## src/rtl/regfile_access_ctrl.sv

```systemverilog
// regfile_access_ctrl: command sequencer in front of a two-read / one-write
// register file. Accepts WRITE, READ, FILL and DUMP commands on a valid/ready
// channel and returns read words on a valid/ready response channel.
// All register-file drive outputs come from flops; WEN and cmd_ready are
// additionally gated by RES so that nothing is written or accepted in a
// reset cycle.
// Optional feature: define REGFILE_ACCESS_WACK_EN to make WRITE return a
// response ({W'b0, written data} at the write address).
module regfile_access_ctrl #(
    parameter int W  = 4,
    parameter int AW = 2
) (
    input  logic              CLK,
    input  logic              RES,
    input  logic              cmd_valid,
    output logic              cmd_ready,
    input  logic [1:0]        cmd_op,
    input  logic [AW-1:0]     cmd_addr,
    input  logic [AW-1:0]     cmd_addr_b,
    input  logic [W-1:0]      cmd_data,
    output logic              rsp_valid,
    input  logic              rsp_ready,
    output logic [AW-1:0]     rsp_addr,
    output logic [2*W-1:0]    rsp_data,
    output logic [W-1:0]      InA,
    output logic              WEN,
    output logic [AW-1:0]     Add2,
    output logic [AW-1:0]     Add0,
    output logic [AW-1:0]     Add1,
    input  logic [W-1:0]      Out0,
    input  logic [W-1:0]      Out1
);

    localparam logic [2:0] S_IDLE = 3'd0;
    localparam logic [2:0] S_WR   = 3'd1;
    localparam logic [2:0] S_RD   = 3'd2;
    localparam logic [2:0] S_FILL = 3'd3;
    localparam logic [2:0] S_DRD  = 3'd4;
    localparam logic [2:0] S_RSP  = 3'd5;

    localparam logic [1:0] OP_WRITE = 2'b00;
    localparam logic [1:0] OP_READ  = 2'b01;
    localparam logic [1:0] OP_FILL  = 2'b10;
    localparam logic [1:0] OP_DUMP  = 2'b11;

    // Last register index for FILL and last pair index for DUMP; the
    // termination tests compare against these instead of relying on wrap.
    localparam logic [AW-1:0] IDX_LAST  = {AW{1'b1}};
    localparam logic [AW-1:0] PAIR_LAST = AW'((32'd1 << (AW - 1)) - 32'd1);

    logic [2:0]        state_q,     state_d;
    logic [1:0]        op_q,        op_d;
    logic [AW-1:0]     addr_q,      addr_d;
    logic [AW-1:0]     addr_b_q,    addr_b_d;
    logic [W-1:0]      data_q,      data_d;
    logic [AW-1:0]     idx_q,       idx_d;
    logic              rsp_valid_q, rsp_valid_d;
    logic [AW-1:0]     rsp_addr_q,  rsp_addr_d;
    logic [2*W-1:0]    rsp_data_q,  rsp_data_d;
    logic              wen_q,       wen_d;
    logic [W-1:0]      ina_q,       ina_d;
    logic [AW-1:0]     add2_q,      add2_d;
    logic [AW-1:0]     add0_q,      add0_d;
    logic [AW-1:0]     add1_q,      add1_d;

    // Even register address of DUMP pair p (AW-bit arithmetic).
    function automatic logic [AW-1:0] pair_base(input logic [AW-1:0] p);
        logic [AW-1:0] r;
        r = p << 1;
        return r;
    endfunction

    // Next-state, field latching and response capture; drive outputs are
    // then decoded from the next state so they come straight from flops.
    always_comb begin
        state_d    = state_q;
        op_d       = op_q;
        addr_d     = addr_q;
        addr_b_d   = addr_b_q;
        data_d     = data_q;
        idx_d      = idx_q;
        rsp_addr_d = rsp_addr_q;
        rsp_data_d = rsp_data_q;

        case (state_q)
            S_IDLE: begin
                if (cmd_valid) begin
                    op_d     = cmd_op;
                    addr_d   = cmd_addr;
                    addr_b_d = cmd_addr_b;
                    data_d   = cmd_data;
                    idx_d    = {AW{1'b0}};
                    case (cmd_op)
                        OP_WRITE: state_d = S_WR;
                        OP_READ:  state_d = S_RD;
                        OP_FILL:  state_d = S_FILL;
                        OP_DUMP:  state_d = S_DRD;
                        default:  state_d = S_IDLE;
                    endcase
                end else begin
                    state_d = S_IDLE;
                end
            end
            S_WR: begin
`ifdef REGFILE_ACCESS_WACK_EN
                state_d    = S_RSP;
                rsp_addr_d = addr_q;
                rsp_data_d = {{W{1'b0}}, data_q};
`else
                state_d    = S_IDLE;
`endif
            end
            S_RD: begin
                state_d    = S_RSP;
                rsp_addr_d = addr_q;
                rsp_data_d = {Out1, Out0};
            end
            S_FILL: begin
                if (idx_q == IDX_LAST) begin
                    state_d = S_IDLE;
                end else begin
                    idx_d   = idx_q + AW'(1'b1);
                    state_d = S_FILL;
                end
            end
            S_DRD: begin
                state_d    = S_RSP;
                rsp_addr_d = pair_base(idx_q);
                rsp_data_d = {Out1, Out0};
            end
            S_RSP: begin
                if (rsp_ready) begin
                    if ((op_q == OP_DUMP) && (idx_q != PAIR_LAST)) begin
                        idx_d   = idx_q + AW'(1'b1);
                        state_d = S_DRD;
                    end else begin
                        state_d = S_IDLE;
                    end
                end else begin
                    state_d = S_RSP;
                end
            end
            default: begin
                state_d = S_IDLE;
            end
        endcase
    end

    // Register-file drive values for the state being entered.
    always_comb begin
        wen_d       = 1'b0;
        ina_d       = {W{1'b0}};
        add2_d      = {AW{1'b0}};
        add0_d      = {AW{1'b0}};
        add1_d      = {AW{1'b0}};
        rsp_valid_d = (state_d == S_RSP);

        case (state_d)
            S_WR: begin
                wen_d  = 1'b1;
                add2_d = addr_d;
                ina_d  = data_d;
            end
            S_FILL: begin
                wen_d  = 1'b1;
                add2_d = idx_d;
                ina_d  = data_d;
            end
            S_RD: begin
                add0_d = addr_d;
                add1_d = addr_b_d;
            end
            S_DRD: begin
                add0_d = pair_base(idx_d);
                add1_d = pair_base(idx_d) | AW'(1'b1);
            end
            default: begin
                wen_d = 1'b0;
            end
        endcase
    end

    // State and output flops; synchronous reset aborts any operation.
    always_ff @(posedge CLK) begin
        if (RES) begin
            state_q     <= S_IDLE;
            op_q        <= 2'b00;
            addr_q      <= {AW{1'b0}};
            addr_b_q    <= {AW{1'b0}};
            data_q      <= {W{1'b0}};
            idx_q       <= {AW{1'b0}};
            rsp_valid_q <= 1'b0;
            rsp_addr_q  <= {AW{1'b0}};
            rsp_data_q  <= {(2*W){1'b0}};
            wen_q       <= 1'b0;
            ina_q       <= {W{1'b0}};
            add2_q      <= {AW{1'b0}};
            add0_q      <= {AW{1'b0}};
            add1_q      <= {AW{1'b0}};
        end else begin
            state_q     <= state_d;
            op_q        <= op_d;
            addr_q      <= addr_d;
            addr_b_q    <= addr_b_d;
            data_q      <= data_d;
            idx_q       <= idx_d;
            rsp_valid_q <= rsp_valid_d;
            rsp_addr_q  <= rsp_addr_d;
            rsp_data_q  <= rsp_data_d;
            wen_q       <= wen_d;
            ina_q       <= ina_d;
            add2_q      <= add2_d;
            add0_q      <= add0_d;
            add1_q      <= add1_d;
        end
    end

    assign cmd_ready = (state_q == S_IDLE) && !RES;
    assign WEN       = wen_q && !RES;
    assign InA       = ina_q;
    assign Add2      = add2_q;
    assign Add0      = add0_q;
    assign Add1      = add1_q;
    assign rsp_valid = rsp_valid_q;
    assign rsp_addr  = rsp_addr_q;
    assign rsp_data  = rsp_data_q;

endmodule

```

## config.mk

```make
export PLATFORM = ihp-sg13g2
export DESIGN_NAME = regfile_access_ctrl
export DESIGN_NICKNAME = d
export VERILOG_FILES = /design/src/rtl/regfile_access_ctrl.sv
export SDC_FILE = /design/constraint.sdc
export NUM_CORES = 1
export LEC_CHECK = 0
export BUFFER_PORTS_ARGS = -buffer_cell sg13g2_buf_4
export CELL_PAD_IN_SITES_DETAIL_PLACEMENT = 2
export CELL_PAD_IN_SITES_GLOBAL_PLACEMENT = 2
export CORE_ASPECT_RATIO = 1.1
export CORE_MARGIN = 18
export CORE_UTILIZATION = 31
export CTS_CLUSTER_SIZE = 4
export DETAILED_ROUTE_END_ITERATION = 12
export HOLD_SLACK_MARGIN = 0.02
export PLACE_DENSITY = 0.74
export RECOVER_POWER = 50
export SYNTH_ARGS = -nofsm -noshare
export SYNTH_HDL_FRONTEND = slang
export SYNTH_SLANG_ARGS = --single-unit
```

## constraint.sdc

```tcl
create_clock -name CLK -period 0.9 [get_ports CLK]
set_input_delay 0.18 -clock CLK [delete_from_list [all_inputs] [get_ports CLK]]
set_output_delay 0.18 -clock CLK [all_outputs]
set_load 0.01 [all_outputs]
```

## ihp-sg13g2_excerpts/config.mk

```make
# Some lines of ihp-sg13g2/config.mk
# The design's config.mk overrides what is set with ?=.
export DONT_USE_CELLS += \
sg13g2_lgcp_1 \
sg13g2_sighold \
sg13g2_slgcp_1 \
sg13g2_dfrbp_2
export IO_PLACER_V ?= Metal2
export IO_PLACER_H ?= Metal3
export MIN_ROUTING_LAYER    ?= Metal2
export MAX_ROUTING_LAYER    ?= Metal5
```

## ihp-sg13g2_excerpts/tech.lef

```lef
# Some lines of ihp-sg13g2/lef/sg13g2_tech.lef
LAYER Metal2
  TYPE ROUTING ;
  DIRECTION VERTICAL ;
  PITCH 0.48 ;
  WIDTH 0.20 ;
END Metal2
LAYER Metal3
  TYPE ROUTING ;
  DIRECTION HORIZONTAL ;
  PITCH 0.42 ;
  WIDTH 0.20 ;
END Metal3
LAYER Metal4
  TYPE ROUTING ;
  DIRECTION VERTICAL ;
  PITCH 0.48 ;
  WIDTH 0.20 ;
END Metal4
LAYER Metal5
  TYPE ROUTING ;
  DIRECTION HORIZONTAL ;
  PITCH 0.42 ;
  WIDTH 0.20 ;
END Metal5
# Some lines of ihp-sg13g2/lef/sg13g2_stdcell.lef
SITE CoreSite
  CLASS CORE ;
  SIZE 0.48 BY 3.78 ;
END CoreSite
```

## ihp-sg13g2_excerpts/setRC.tcl

```tcl
# Some lines of ihp-sg13g2/setRC.tcl
# kohm/um and pF/um, for estimates until the routed wires are extracted.
set_layer_rc -layer Metal2 -resistance 2.53519E-03 -capacitance 1.69121E-04
set_layer_rc -layer Metal3 -resistance 1.54329E-03 -capacitance 1.82832E-04
set_layer_rc -layer Metal4 -resistance 6.31424E-04 -capacitance 1.66454E-04
set_layer_rc -layer Metal5 -resistance 6.84051E-04 -capacitance 8.57431E-05
set_wire_rc -signal -resistance 2.07259E-03 -capacitance 1.73072E-04
set_wire_rc -clock -resistance 2.48603E-03 -capacitance 1.44812E-04
```

## ihp-sg13g2_excerpts/cells.lib

```liberty
/* Excerpt of the cell library that the flow read, with its values unchanged. It holds, for a
   selection of cell families, the type with the most total area after synthesis of the first run.
   Some cells of the worst setup path after synthesis of the first run are included. Some of that
   path's arcs have their delay table, with only the index points near the path's slews and loads.
   Of an arc's conditions, only those that set its delay on the path are kept. Other cells,
   attributes and tables are omitted. */
/* ihp-sg13g2/lib/sg13g2_stdcell_typ_1p20V_25C.lib */
library (sg13g2_stdcell_typ_1p20V_25C) {
  delay_model : table_lookup;
  capacitive_load_unit (1,pf);
  leakage_power_unit : "1pW";
  time_unit : "1ns";
  voltage_unit : "1V";
  input_threshold_pct_fall : 50;
  input_threshold_pct_rise : 50;
  nom_temperature : 25;
  nom_voltage : 1.2;
  output_threshold_pct_fall : 50;
  output_threshold_pct_rise : 50;
  slew_lower_threshold_pct_fall : 20;
  slew_lower_threshold_pct_rise : 20;
  slew_upper_threshold_pct_fall : 80;
  slew_upper_threshold_pct_rise : 80;
  operating_conditions (sg13g2_stdcell_typ_1p20V_25C) {
    process : 1;
    temperature : 25;
    voltage : 1.2;
  }
  lu_table_template (TIMING_DELAY_7x7ds1) {
    variable_1 : input_net_transition;
    variable_2 : total_output_net_capacitance;
  }
  cell (sg13g2_a21oi_1) {
    area : 9.072;
    cell_leakage_power : 114.477;
    pin (Y) {
      direction : "output";
      function : "!((A1*A2)+B1)";
    }
    pin (A1) {
      direction : "input";
      capacitance : 0.00301392;
    }
    pin (A2) {
      direction : "input";
      capacitance : 0.00304949;
    }
    pin (B1) {
      direction : "input";
      capacitance : 0.00287829;
    }
  }
  cell (sg13g2_a221oi_1) {
    area : 14.5152;
    pin (Y) {
      direction : "output";
      function : "!((A1*A2)+(B1*B2)+C1)";
      timing () {
        related_pin : "B1";
        timing_sense : negative_unate;
        timing_type : combinational;
        when : "(A1 * !A2 * B2 * !C1)";
        cell_rise (TIMING_DELAY_7x7ds1) {
          index_1 ("0.0186, 0.0966");
          index_2 ("0.001, 0.0234, 0.039");
          values ( \
            "0.0954356, 0.296232, 0.433787", \
            "0.122105, 0.32595, 0.464102" \
          );
        }
      }
    }
    pin (A1) {
      direction : "input";
      capacitance : 0.00296655;
    }
    pin (A2) {
      direction : "input";
      capacitance : 0.00300247;
    }
    pin (B1) {
      direction : "input";
      capacitance : 0.00292453;
    }
    pin (B2) {
      direction : "input";
      capacitance : 0.00302059;
    }
    pin (C1) {
      direction : "input";
      capacitance : 0.0028559;
    }
  }
  cell (sg13g2_and4_1) {
    area : 14.5152;
    pin (X) {
      direction : "output";
      function : "(A*B*C*D)";
      timing () {
        related_pin : "C";
        timing_sense : positive_unate;
        timing_type : combinational;
        cell_rise (TIMING_DELAY_7x7ds1) {
          index_1 ("0.0186, 0.0966");
          index_2 ("0.001, 0.0234");
          values ( \
            "0.135677, 0.218892", \
            "0.163985, 0.247489" \
          );
        }
      }
    }
    pin (A) {
      direction : "input";
      capacitance : 0.00236977;
    }
    pin (B) {
      direction : "input";
      capacitance : 0.00249579;
    }
    pin (C) {
      direction : "input";
      capacitance : 0.00249119;
    }
    pin (D) {
      direction : "input";
      capacitance : 0.00249915;
    }
  }
  cell (sg13g2_buf_8) {
    area : 23.5872;
    pin (X) {
      direction : "output";
      function : "A";
      timing () {
        related_pin : "A";
        timing_sense : positive_unate;
        timing_type : combinational;
        cell_rise (TIMING_DELAY_7x7ds1) {
          index_1 ("0.0186, 0.0966");
          index_2 ("0.001, 0.1872, 0.312");
          values ( \
            "0.0558704, 0.128711, 0.172578", \
            "0.0936785, 0.167695, 0.211413" \
          );
        }
      }
    }
    pin (A) {
      direction : "input";
      capacitance : 0.00856578;
    }
  }
  cell (sg13g2_dfrbpq_1) {
    area : 48.9888;
    cell_leakage_power : 510.516;
    pin (Q) {
      direction : "output";
      function : "IQ";
      timing () {
        related_pin : "CLK";
        timing_sense : non_unate;
        timing_type : rising_edge;
        cell_rise (TIMING_DELAY_7x7ds1) {
          index_1 ("0.0186, 0.0966, 0.174");
          index_2 ("0.001, 0.0234");
          values ( \
            "0.156312, 0.221556", \
            "0.193883, 0.259702", \
            "0.219552, 0.28525" \
          );
        }
      }
    }
    pin (CLK) {
      direction : "input";
      capacitance : 0.00276968;
    }
    pin (D) {
      direction : "input";
      capacitance : 0.00141962;
    }
    pin (RESET_B) {
      direction : "input";
      capacitance : 0.00508666;
    }
    ff (IQ,IQN) {
      clear : "RESET_B'";
      clocked_on : "CLK";
      next_state : "D";
    }
  }
  cell (sg13g2_mux2_1) {
    area : 18.144;
    pin (X) {
      direction : "output";
      function : "(!S*A0)+(S*A1)";
      timing () {
        related_pin : "S";
        timing_sense : negative_unate;
        timing_type : combinational;
        when : "(A0 * !A1)";
        cell_fall (TIMING_DELAY_7x7ds1) {
          index_1 ("0.0186, 0.0966");
          index_2 ("0.001, 0.0234");
          values ( \
            "0.138607, 0.204684", \
            "0.171992, 0.237997" \
          );
        }
      }
    }
    pin (A0) {
      direction : "input";
      capacitance : 0.00278055;
    }
    pin (A1) {
      direction : "input";
      capacitance : 0.00288461;
    }
    pin (S) {
      direction : "input";
      capacitance : 0.00505031;
    }
  }
  cell (sg13g2_nand2_1) {
    area : 7.2576;
    cell_leakage_power : 81.2456;
    pin (Y) {
      direction : "output";
      function : "!(A*B)";
    }
    pin (A) {
      direction : "input";
      capacitance : 0.00288593;
    }
    pin (B) {
      direction : "input";
      capacitance : 0.00297812;
    }
  }
  cell (sg13g2_nor2b_2) {
    area : 12.7008;
    pin (Y) {
      direction : "output";
      function : "!(A+!B_N)";
      timing () {
        related_pin : "B_N";
        timing_sense : positive_unate;
        timing_type : combinational;
        cell_rise (TIMING_DELAY_7x7ds1) {
          index_1 ("0.0186, 0.0966");
          index_2 ("0.001, 0.0468");
          values ( \
            "0.0785573, 0.213982", \
            "0.116584, 0.252127" \
          );
        }
      }
    }
    pin (A) {
      direction : "input";
      capacitance : 0.00567165;
    }
    pin (B_N) {
      direction : "input";
      capacitance : 0.00268047;
    }
  }
  cell (sg13g2_o21ai_1) {
    area : 9.072;
    cell_leakage_power : 126.64;
    pin (Y) {
      direction : "output";
      function : "!((A1+A2)*B1)";
    }
    pin (A1) {
      direction : "input";
      capacitance : 0.00337155;
    }
    pin (A2) {
      direction : "input";
      capacitance : 0.0033406;
    }
    pin (B1) {
      direction : "input";
      capacitance : 0.00320963;
    }
  }
}
```

### Yosys cells after proc, flatten, opt, wreduce, memory -nomap -nowiden

Cells that the tools add are included.

| operators by class | value |
|---|---|
| add/subtract/negate cells | 1 |
| $mul | 0 |
| divide/modulo/power cells | 0 |
| $lt $le $gt $ge | 0 |
| equality and inequality tests | 15 |
| shift-type cells | 0 |
| multiplexer cells | 22 |
| bitwise gates (word level) | 1 |
| reduce and logical (&&, ||, !) cells | 11 |

Operators with widths:

| cell | count |
|---|---|
| 3-bit one-hot mux with 4 select lines | 2 |
| 2-bit 2-to-1 mux | 9 |
| 2-bit one-hot mux with 2 select lines | 4 |
| 3-bit by 2-bit equality test with 1-bit output (second input constant) | 4 |
| 3-bit equality test (second input constant) | 4 |
| 3-bit 2-to-1 mux | 3 |
| 2-bit equality test (second input constant) | 4 |
| 4-bit 2-to-1 mux | 2 |
| 2-bit one-hot mux with 3 select lines | 1 |
| 2-bit OR reduction | 3 |
| 3-bit by 1-bit equality test with 1-bit output (second input constant) | 1 |
| 1-bit logical AND | 3 |
| 3-bit logical NOT | 1 |
| 2-bit by 1-bit adder with 2-bit output (second input constant) | 1 |
| 2-bit by 1-bit equality test with 1-bit output (second input constant) | 1 |
| 2-bit logical NOT | 1 |
| 2-bit by 1-bit inequality test with 1-bit output (second input constant) | 1 |
| 2-bit AND reduction | 1 |
| 2-bit nonzero test | 1 |
| 1-bit logical NOT | 1 |
| 1-bit 2-to-1 mux | 1 |
| 1-bit inverter | 1 |

| storage, ports and cells | value |
|---|---|
| register bits | 37 |
| bits in latches | 0 |
| memory bits (writable) | 0 |
| memory bits (read-only) | 0 |
| input bits | 22 |
| output and inout port bits | 23 |
| word-level logic and storage cells | 64 |
| memories | 0 |

### Longest topological paths before layout

Gate-level depths: netlist of the first run.

| logic depth | value |
|---|---|
| depth after elaboration | 9 |
| depth in mapped cells | 6 |
| gate-level depth less buffers | 4 |

### Worst setup path after synthesis of the first run

OpenSTA, ideal clock, no wires.

| timing | value |
|---|---|
| kind | flip-flop to flip-flop |
| start | register state_q[2] |
| end | register idx_q[0] |
| setup time | 140 ps |
| arrival | 851 ps |
| required time | 760 ps |
| slack | -91 ps |
| cell stages (with the launch flop) | 6 |
| clock period less this slack | 991 ps |
| cells stage by stage | dfrbpq_1 buf_8 nor2b_2 and4_1 mux2_1 a221oi_1 |

| on the way | value |
|---|---|
| cells in the longest elaborated chain, start to end | 2 |
| elaborated cells between the ends (all ways) | 4 |
| those cells by class | eq/ne (2); mux (1); reduce/logical (1) |

Ends and longest elaborated chain:

| element | RTL line | RTL |
|---|---|---|
| from (decl) | 51 | `logic [2:0] state_q, state_d;` |
| from (signal assigned) | 201 | `state_q <= state_d;` |
| 3-bit equality test (tied with other cells) | 85 | `case (state_q)` |
| 2-bit one-hot mux with 3 select lines (*) | 85 |  |
| to (signal assigned) | 191 | `idx_q <= {AW{1'b0}};` |
| to (signal assigned) | 206 | `idx_q <= idx_d;` |
| to (decl) | 56 | `logic [AW-1:0] idx_q, idx_d;` |

Every way passes the cells marked *; elsewhere a longest branch is shown, timed or not.
A chain may end at the register's enable or synchronous reset.

### Worst setup path after layout of the first run

| timing | value |
|---|---|
| start | register state_q[2] |
| end | output port cmd_ready |

| on the way | value |
|---|---|
| cells in the longest elaborated chain, start to end | 2 |

Ends and longest elaborated chain:

| element | RTL line | RTL |
|---|---|---|
| 3-bit logical NOT | 218 | `assign cmd_ready = (state_q == S_IDLE) && !RES;` |
| 1-bit logical AND | 218 |  |
| to (decl) | 16 | `output logic cmd_ready,` |

Every way passes these cells.

### Use of the excerpt's cells after synthesis of the first run

Instances and area:

| cell | count | area of all instances (um^2) |
|---|---|---|
| dfrbpq_1 | 35 | 1714.6 |
| nand2_1 | 24 | 174.2 |
| o21ai_1 | 18 | 163.3 |
| a21oi_1 | 16 | 145.2 |
| and4_1 | 3 | 43.5 |
| buf_8 | 1 | 23.6 |
| mux2_1 | 1 | 18.1 |
| a221oi_1 | 1 | 14.5 |
| nor2b_2 | 1 | 12.7 |
| other types (25) | 71 | 743.8 |
| total | 171 | 3053.6 |

### Slew, load and delay along the worst setup path after synthesis of the first run

OpenSTA, ideal clock, no wires.

| start of the path | value |
|---|---|
| kind | flip-flop to flip-flop |
| clock arrival at the launching flip-flop | 0.0000 ns |

Arcs:

| cell | pins | edge in and out | slew at the input (ns) | fanout | load capacitance (pF) | arc delay (ns) | output arrival (ns) |
|---|---|---|---|---|---|---|---|
| dfrbpq_1 | CLK -> Q | rise -> rise | 0.0000 | 1 | 0.0087 | 0.1698 | 0.1698 |
| buf_8 | A -> X | rise -> rise | 0.0467 | 10 | 0.0334 | 0.0823 | 0.2520 |
| nor2b_2 | B_N -> Y | rise -> rise | 0.0312 | 4 | 0.0117 | 0.1164 | 0.3684 |
| and4_1 | C -> X | rise -> rise | 0.0761 | 4 | 0.0143 | 0.2061 | 0.5745 |
| mux2_1 | S -> X | rise -> fall | 0.0822 | 1 | 0.0029 | 0.1715 | 0.7461 |
| a221oi_1 | B1 -> Y | fall -> rise | 0.0356 | 1 | 0.0014 | 0.1049 | 0.8510 |

| at the end point | value |
|---|---|
| arrival | 0.8510 ns |
| required time | 0.7600 ns |
| slack | -0.0910 ns |

==> impl_metrics.toml, run 1 <==
[sta]
worst_slew_pin_slew_ns = 0.2051
slew_headroom_pct = 91.82
hold_violations = 0
finalCritPeriodShare_pct = 114.5
drv_slew = 0
drv_fanout = 0
grt_setup_unrepaired = "yes"
timing.fmax_mhz = 970.5
setup_viol = 30
finalCriticalPeriod_ns = 1.030
fin_skew_ns = 0.003436
tns_ns = -1.812
worst_slack_ns = -0.1304

[grt]
grt_pass1_vias = 1756
grt_overflow_total = 0
grt_pass1_wl_um = 11010
grt_max_degree = 9
gr-usage-all-layers_pct = 5.502
antenna_found_initial = 0

[die]
coreArea_um2 = 9602
die_y_um = 140.1
start_util_pct = 31.80
ioPinCount = 45
die_w_um = 130.6
row_count = 27
dieArea_um2 = 18300
taps = 0

[layout]
syn2layout_area_growth_pct = 47.12
fin_cells = 297
fill_cells = 639
seq_area_um2 = 1720
final_common_cell = "buf_4"
nets = 316
num_antenna_cells = 0
layout_common_cells = "45 x buf_4, 35 x tiehi, 32 x dfrbpq_1"
multi_input_area_um2 = 1301
drive_gt1_share_pct = 35.69

[route]
wl_um = 7216
drc = 0
ant_nets = 0
first_iter_violations = 70
dr.pass1.iters = 4
via_count = 1528
wl_per_cell_um = 24.30
via_per_inst = 5.145

[logic_synthesis]
syn_inst = 171
synth_area_um2 = 3054
synth_top_area_share_pct = 56.15
syn_avg_cell_area_um2 = 17.86
synth_top_area_cell = "dfrbpq_1"
synth.distinct_cells = 34
ys_seq_area_share_pct = 56.15
synth-seq-cells = 35
synth_warnings = 1
ys_top_cells_by_area = "dfrbpq_1 56%, nand2_1 5.7%, o21ai_1 5.3%, a21oi_1 4.8%, a21oi_2 3.8%"
synthFlopType = "dfrbpq_1"

[clock_tree]
clock-root-buffer = "buf_4"
clkSlewWorstSetupHoldPaths_ns = 0.04
cts_buffer_depth = 2
clkLatencyLatePin_ns = 0.22
h-tree-depth = 3
hold_buffers = 0
cts_tree = "built"
cts_made_buffers = 9
clock-sinks = 35

[setup_path]
crit_chain = "or3_1 > buf_8 > nor2_2 > buf_4"
cp.required_ns = 0.72
cp-end-kind = "output pin"
crit_start = "state_q[2]"
reg2reg_depth = 5
cp_slowest_cell = "dfrbpq_2"
critical_path_class = "flop to output pin"
r2r-start = "state_q[1]"
rr_endpoint = "Add1[0]"
cp.buffers_inverters = 2
path_max_fanout = 3
crit_path_start_kind = "flop"
crit_cells = 4
path_delay_family = "simple AND/OR/NAND/NOR gates"
cp-endpoint = "cmd_ready"
crit_path_max_incr_delay_ns = 0.20
crit_arrival_ns = 0.85
rrSetupSlack_ns = -0.12

[pwr]
peakVddDrop_mv = 11.05
leakage_uw = 0.3376
power_density_nw_per_um2 = 840.7

[run_status]
failed_checks = "setup timing"
status = "complete, but fails checks"

[placed_design]
port_buffers = 44
place.gp.congestion = 0.4710
dp.cells = 272
dp_hpwl_um = 5427

[hold_path]
hold_depth = 3
min-delay-start = "Out1[0]"
hold_class = "primary input to flop"

[flow_run]
cap_violations = 0
[synthesized netlist by cell type (2+ instances only)]
cell type and number:
nor2_1 10, nor2_2 2, nand2b_1 2, a21oi_1 16, a21oi_2 8, inv_1 6, and4_1 3, a21o_1 2
a22oi_1 2, nand2_1 24, and2_1 9, nand3_1 6, nor3_2 2, dfrbpq_1 35, o21ai_1 18, nor2b_1 2
buf_1 5, nand4_1 3
[flip-flops by register name (all words and copies together), names as in the netlist, 2 cells and up]
name,count
Add1,2
rsp_data,8
rsp_addr,2
Add2,2
InA,4
addr_q,2
op_q,2
Add0,2
idx_q,2
data_q,4
state_q,3
[report_power, final]
part           total (uW)  internal, uW  switching [uW]
clock                 765           383             382
sequential           2290          2250            36.7
combinational         722           359             362
total                3780          3000             781
[timing repair]
item | CTS | global route
pin swaps | 22 | 14
setup buffers | 7 | 4
gates resized for setup | 21 | 17
setup endpoints to repair | 27 | 35
[worst min path at each step]
| stage | slack (ns) | end |
|---|---|---|
| 3_5_place_dp | 0.29 | op_q[1] |
| 2_1_floorplan | 0.24 | data_q[0] |
| 3_3_place_gp | 0.29 | op_q[1] |
| 4_1_cts | 0.11 | rsp_data[4] |
| 5_1_grt | 0.1 | rsp_data[4] |
| 6_report | 0.12 | rsp_data[4] |
[final cells by class]
class / count / area share, %
inverters: 6 / 0.7270
clock inverters: 5 / 0.6058
clock buffers: 9 / 2.908
multi-input cells: 121 / 28.96
flip-flops and latches: 35 / 38.29
repair buffers: 86 / 22.86
tie cells: 35 / 5.654
[stage by stage]
| step | total power [uW] | util [%] | instance area (um2) | hold WS (ns) | worst slack [ns] |
|---|---|---|---|---|---|
| floorplan | 2640 | - | 3333 | 0.2401 | -0.08198 |
| global placement | 2899 | 42.71 | 4101 | 0.2895 | -0.03558 |
| detailed placement | 2908 | 42.71 | 4101 | 0.2911 | -0.08289 |
| CTS | 3750 | 45.60 | 4378 | 0.1116 | -0.1235 |
| global route | 3963 | 46.79 | 4492 | 0.09901 | -0.1858 |
| finish | 3777 | 46.79 | 4492 | 0.1214 | -0.1304 |
[kinds of logic (layout without fill, tap and decap cells)]
logic type	after synthesis	count (layout)	share of synthesized area (%)
compound gates	47	47	15.92
xor+xnor	2	2	0.9507
buf+inv	14	106	4.991
flops	35	35	56.15
mux	1	1	0.5942
other cells	1	35	0.2377
simple gates	71	71	21.15
[worst reg2reg max path, stage delays in order (launching register included)]
cell	delay, ns
dfrbpq_2	0.21
buf_1	0.09
nor3_2	0.16
and4_2	0.26
nand3_1	0.10
o21ai_1	0.06
[routing by layer]
metal   vias to the layer above  part of all wire, %  track usage (%)  routed length (um)
Metal1                      831                    -                -                   -
Metal2                      688                   60            15.29                4338
Metal3                        9                   39            7.791                2836
Metal4                        0                 0.57                0                  41
Metal5                        -                    0                0                   0
Power figures use the tool's default switching activity.
==> inputs of run 2 (changes only) <==
--- a/config.mk
+++ b/config.mk
@@ -6,6 +6,7 @@
 export NUM_CORES = 1
 export LEC_CHECK = 0
 export BUFFER_PORTS_ARGS = -buffer_cell sg13g2_buf_4
+export CAP_MARGIN = 5
 export CELL_PAD_IN_SITES_DETAIL_PLACEMENT = 2
 export CELL_PAD_IN_SITES_GLOBAL_PLACEMENT = 2
 export CORE_ASPECT_RATIO = 1.1
@@ -14,7 +15,7 @@
 export CTS_CLUSTER_SIZE = 4
 export DETAILED_ROUTE_END_ITERATION = 12
 export HOLD_SLACK_MARGIN = 0.02
-export PLACE_DENSITY = 0.74
+export PLACE_DENSITY = 0.87
 export RECOVER_POWER = 50
 export SYNTH_ARGS = -nofsm -noshare
 export SYNTH_HDL_FRONTEND = slang
==> impl_metrics.toml, run 2 (synthesized netlist as in run 1, its figures left out) <==
[die]
row_count = 27
die_w_um = 130.6
taps = 0
ioPinCount = 45
coreArea_um2 = 9602
die_y_um = 140.1
start_util_pct = 31.80
dieArea_um2 = 18300

[grt]
grt_max_degree = 9
grt_pass1_vias = 1695
grt_pass1_wl_um = 12280
antenna_found_initial = 0
grt_overflow_total = 0
gr-usage-all-layers_pct = 6.363

[route]
wl_um = 9515
first_iter_violations = 125
ant_nets = 0
drc = 0
via_count = 1719
via_per_inst = 5.730
wl_per_cell_um = 31.72
dr.pass1.iters = 4

[setup_path]
cp.required_ns = 1.02
rrSetupSlack_ns = -0.23
critical_path_class = "flop to flop"
crit_path_max_incr_delay_ns = 0.23
crit_arrival_ns = 1.25
cp_slowest_cell = "dfrbpq_2"
crit_chain = "or3_1 > buf_8 > buf_4 > buf_8 > o21ai_1 > a21oi_2 > and2_1"
reg2reg_depth = 7
rr_endpoint = "InA[2]"
cp-end-kind = "flop"
r2r-start = "state_q[1]"
cpMostUsedCell = "buf_8"
crit_path_start_kind = "flop"
path_max_fanout = 7

[sta]
worst_slew_pin_slew_ns = 0.2313
slew_headroom_pct = 90.78
hold_violations = 0
fin_skew_ns = 0.009023
timing.fmax_mhz = 883.0
hold-worst-slack_ns = 0.1135
tns_ns = -5.094
drv_slew = 0
setup_viol = 36
worst_slack_ns = -0.2325
finalCriticalPeriod_ns = 1.132
grt_setup_unrepaired = "yes"
drv_fanout = 0
finalCritPeriodShare_pct = 125.8

[pwr]
peakVddDrop_mv = 10.37
leakage_uw = 0.3363
power_density_nw_per_um2 = 852.2

[hold_path]
hold_class = "primary input to flop"
worstHoldEndpoint = "rsp_data[0]"
hold_depth = 3
min-delay-start = "Out0[0]"

[placed_design]
dp_hpwl_um = 5916
place.gp.congestion = 0.4766
dp_slack_ns = -0.1057
placed_area_um2 = 4106
port_buffers = 44

[clock_tree]
hold_buffers = 0
cts_tree = "built"
clkLatencyLatePin_ns = 0.23
h-tree-depth = 3
clock-sinks = 35
cts_buffer_depth = 2
clock-root-buffer = "buf_4"
clkSlewWorstSetupHoldPaths_ns = 0.05
cts_made_buffers = 9

[layout]
drive_gt1_share_pct = 37.67
seq_area_um2 = 1720
final_common_cell = "buf_4"
layout_common_cells = "45 x buf_4, 35 x tiehi, 32 x dfrbpq_1"
nets = 319
multi_input_area_um2 = 1288
num_antenna_cells = 0
fill_cells = 627
syn2layout_area_growth_pct = 50.45
largest_register_ffs = 8
final_area_um2 = 4594

[flow_run]
cap_violations = 0

[run_status]
failed_checks = "setup timing"
status = "complete, but fails checks"
## run 2: cell types whose count changed in the layout (fill, tap and decap cells not counted), moves of 2 or more
cell     change
a21oi_1      +2
buf_8        +3
nand2_2      -5
nand2_1      +5
buf_2        +6
a21oi_2      -2
buf_1        -6
## run 2: repair_timing
action / in CTS / in global routing
setup buffers: 5 / 11
resized for setup: 16 / 26
pin swaps: 11 / 33
endpoints found under the setup margin: 34 / 37
## run 2: area by class of cell
cell class | count | area share (%)
clock buffers | 9 | 2.844
clock inverters | 5 | 0.5924
inverters | 6 | 0.7504
multi-input cells | 121 | 28.04
flip-flops and latches | 35 | 37.44
tie cells | 35 | 5.529
repair buffers | 89 | 24.80
## run 2: routing by layer
layer	share of wire, %	global-route usage, %	vias up	wire (um)
Metal1	-	-	839	-
Metal2	61	19.20	850	5765
Metal3	37	7.905	30	3483
Metal4	2.8	0	0	266
Metal5	0	0	-	0
## run 2: critical path, delay by kind of cell, from the launching register on
family                 cells  cell delay, ns
AO/OA/AOI/OAI              2            0.25
buffers and inverters      3            0.23
flip-flops                 1            0.23
AND/OR/NAND/NOR            2            0.30
## run 2: worst max path at each step
stage | from | endpoint | slack (ns) | depth (start not counted)
2_1_floorplan | state_q[2] | idx_q[0] | -0.08 | 5
3_3_place_gp | state_q[1] | state_q[0] | -0.04 | 5
3_5_place_dp | state_q[2] | InA[2] | -0.11 | 6
4_1_cts | state_q[2] | cmd_ready | -0.21 | 5
5_1_grt | state_q[2] | idx_q[0] | -0.29 | 6
6_report | state_q[1] | InA[2] | -0.23 | 7
## run 2: stage by stage
stage | std cells | util [%] | total power (uW)
6_report | 300 | 47.85 | 3915
5_1_grt | 300 | 47.85 | 4073
4_1_cts | 291 | 45.75 | 3790
3_5_place_dp | 272 | 42.76 | 2917
3_3_place_gp | 272 | 42.76 | 2892
2_1_floorplan | 205 | - | 2640
## run 2: power by group
group | internal [uW] | switching (uW)
combinational | 407 | 411
clock | 383 | 416
sequential | 2250 | 44.7
total | 3040 | 872
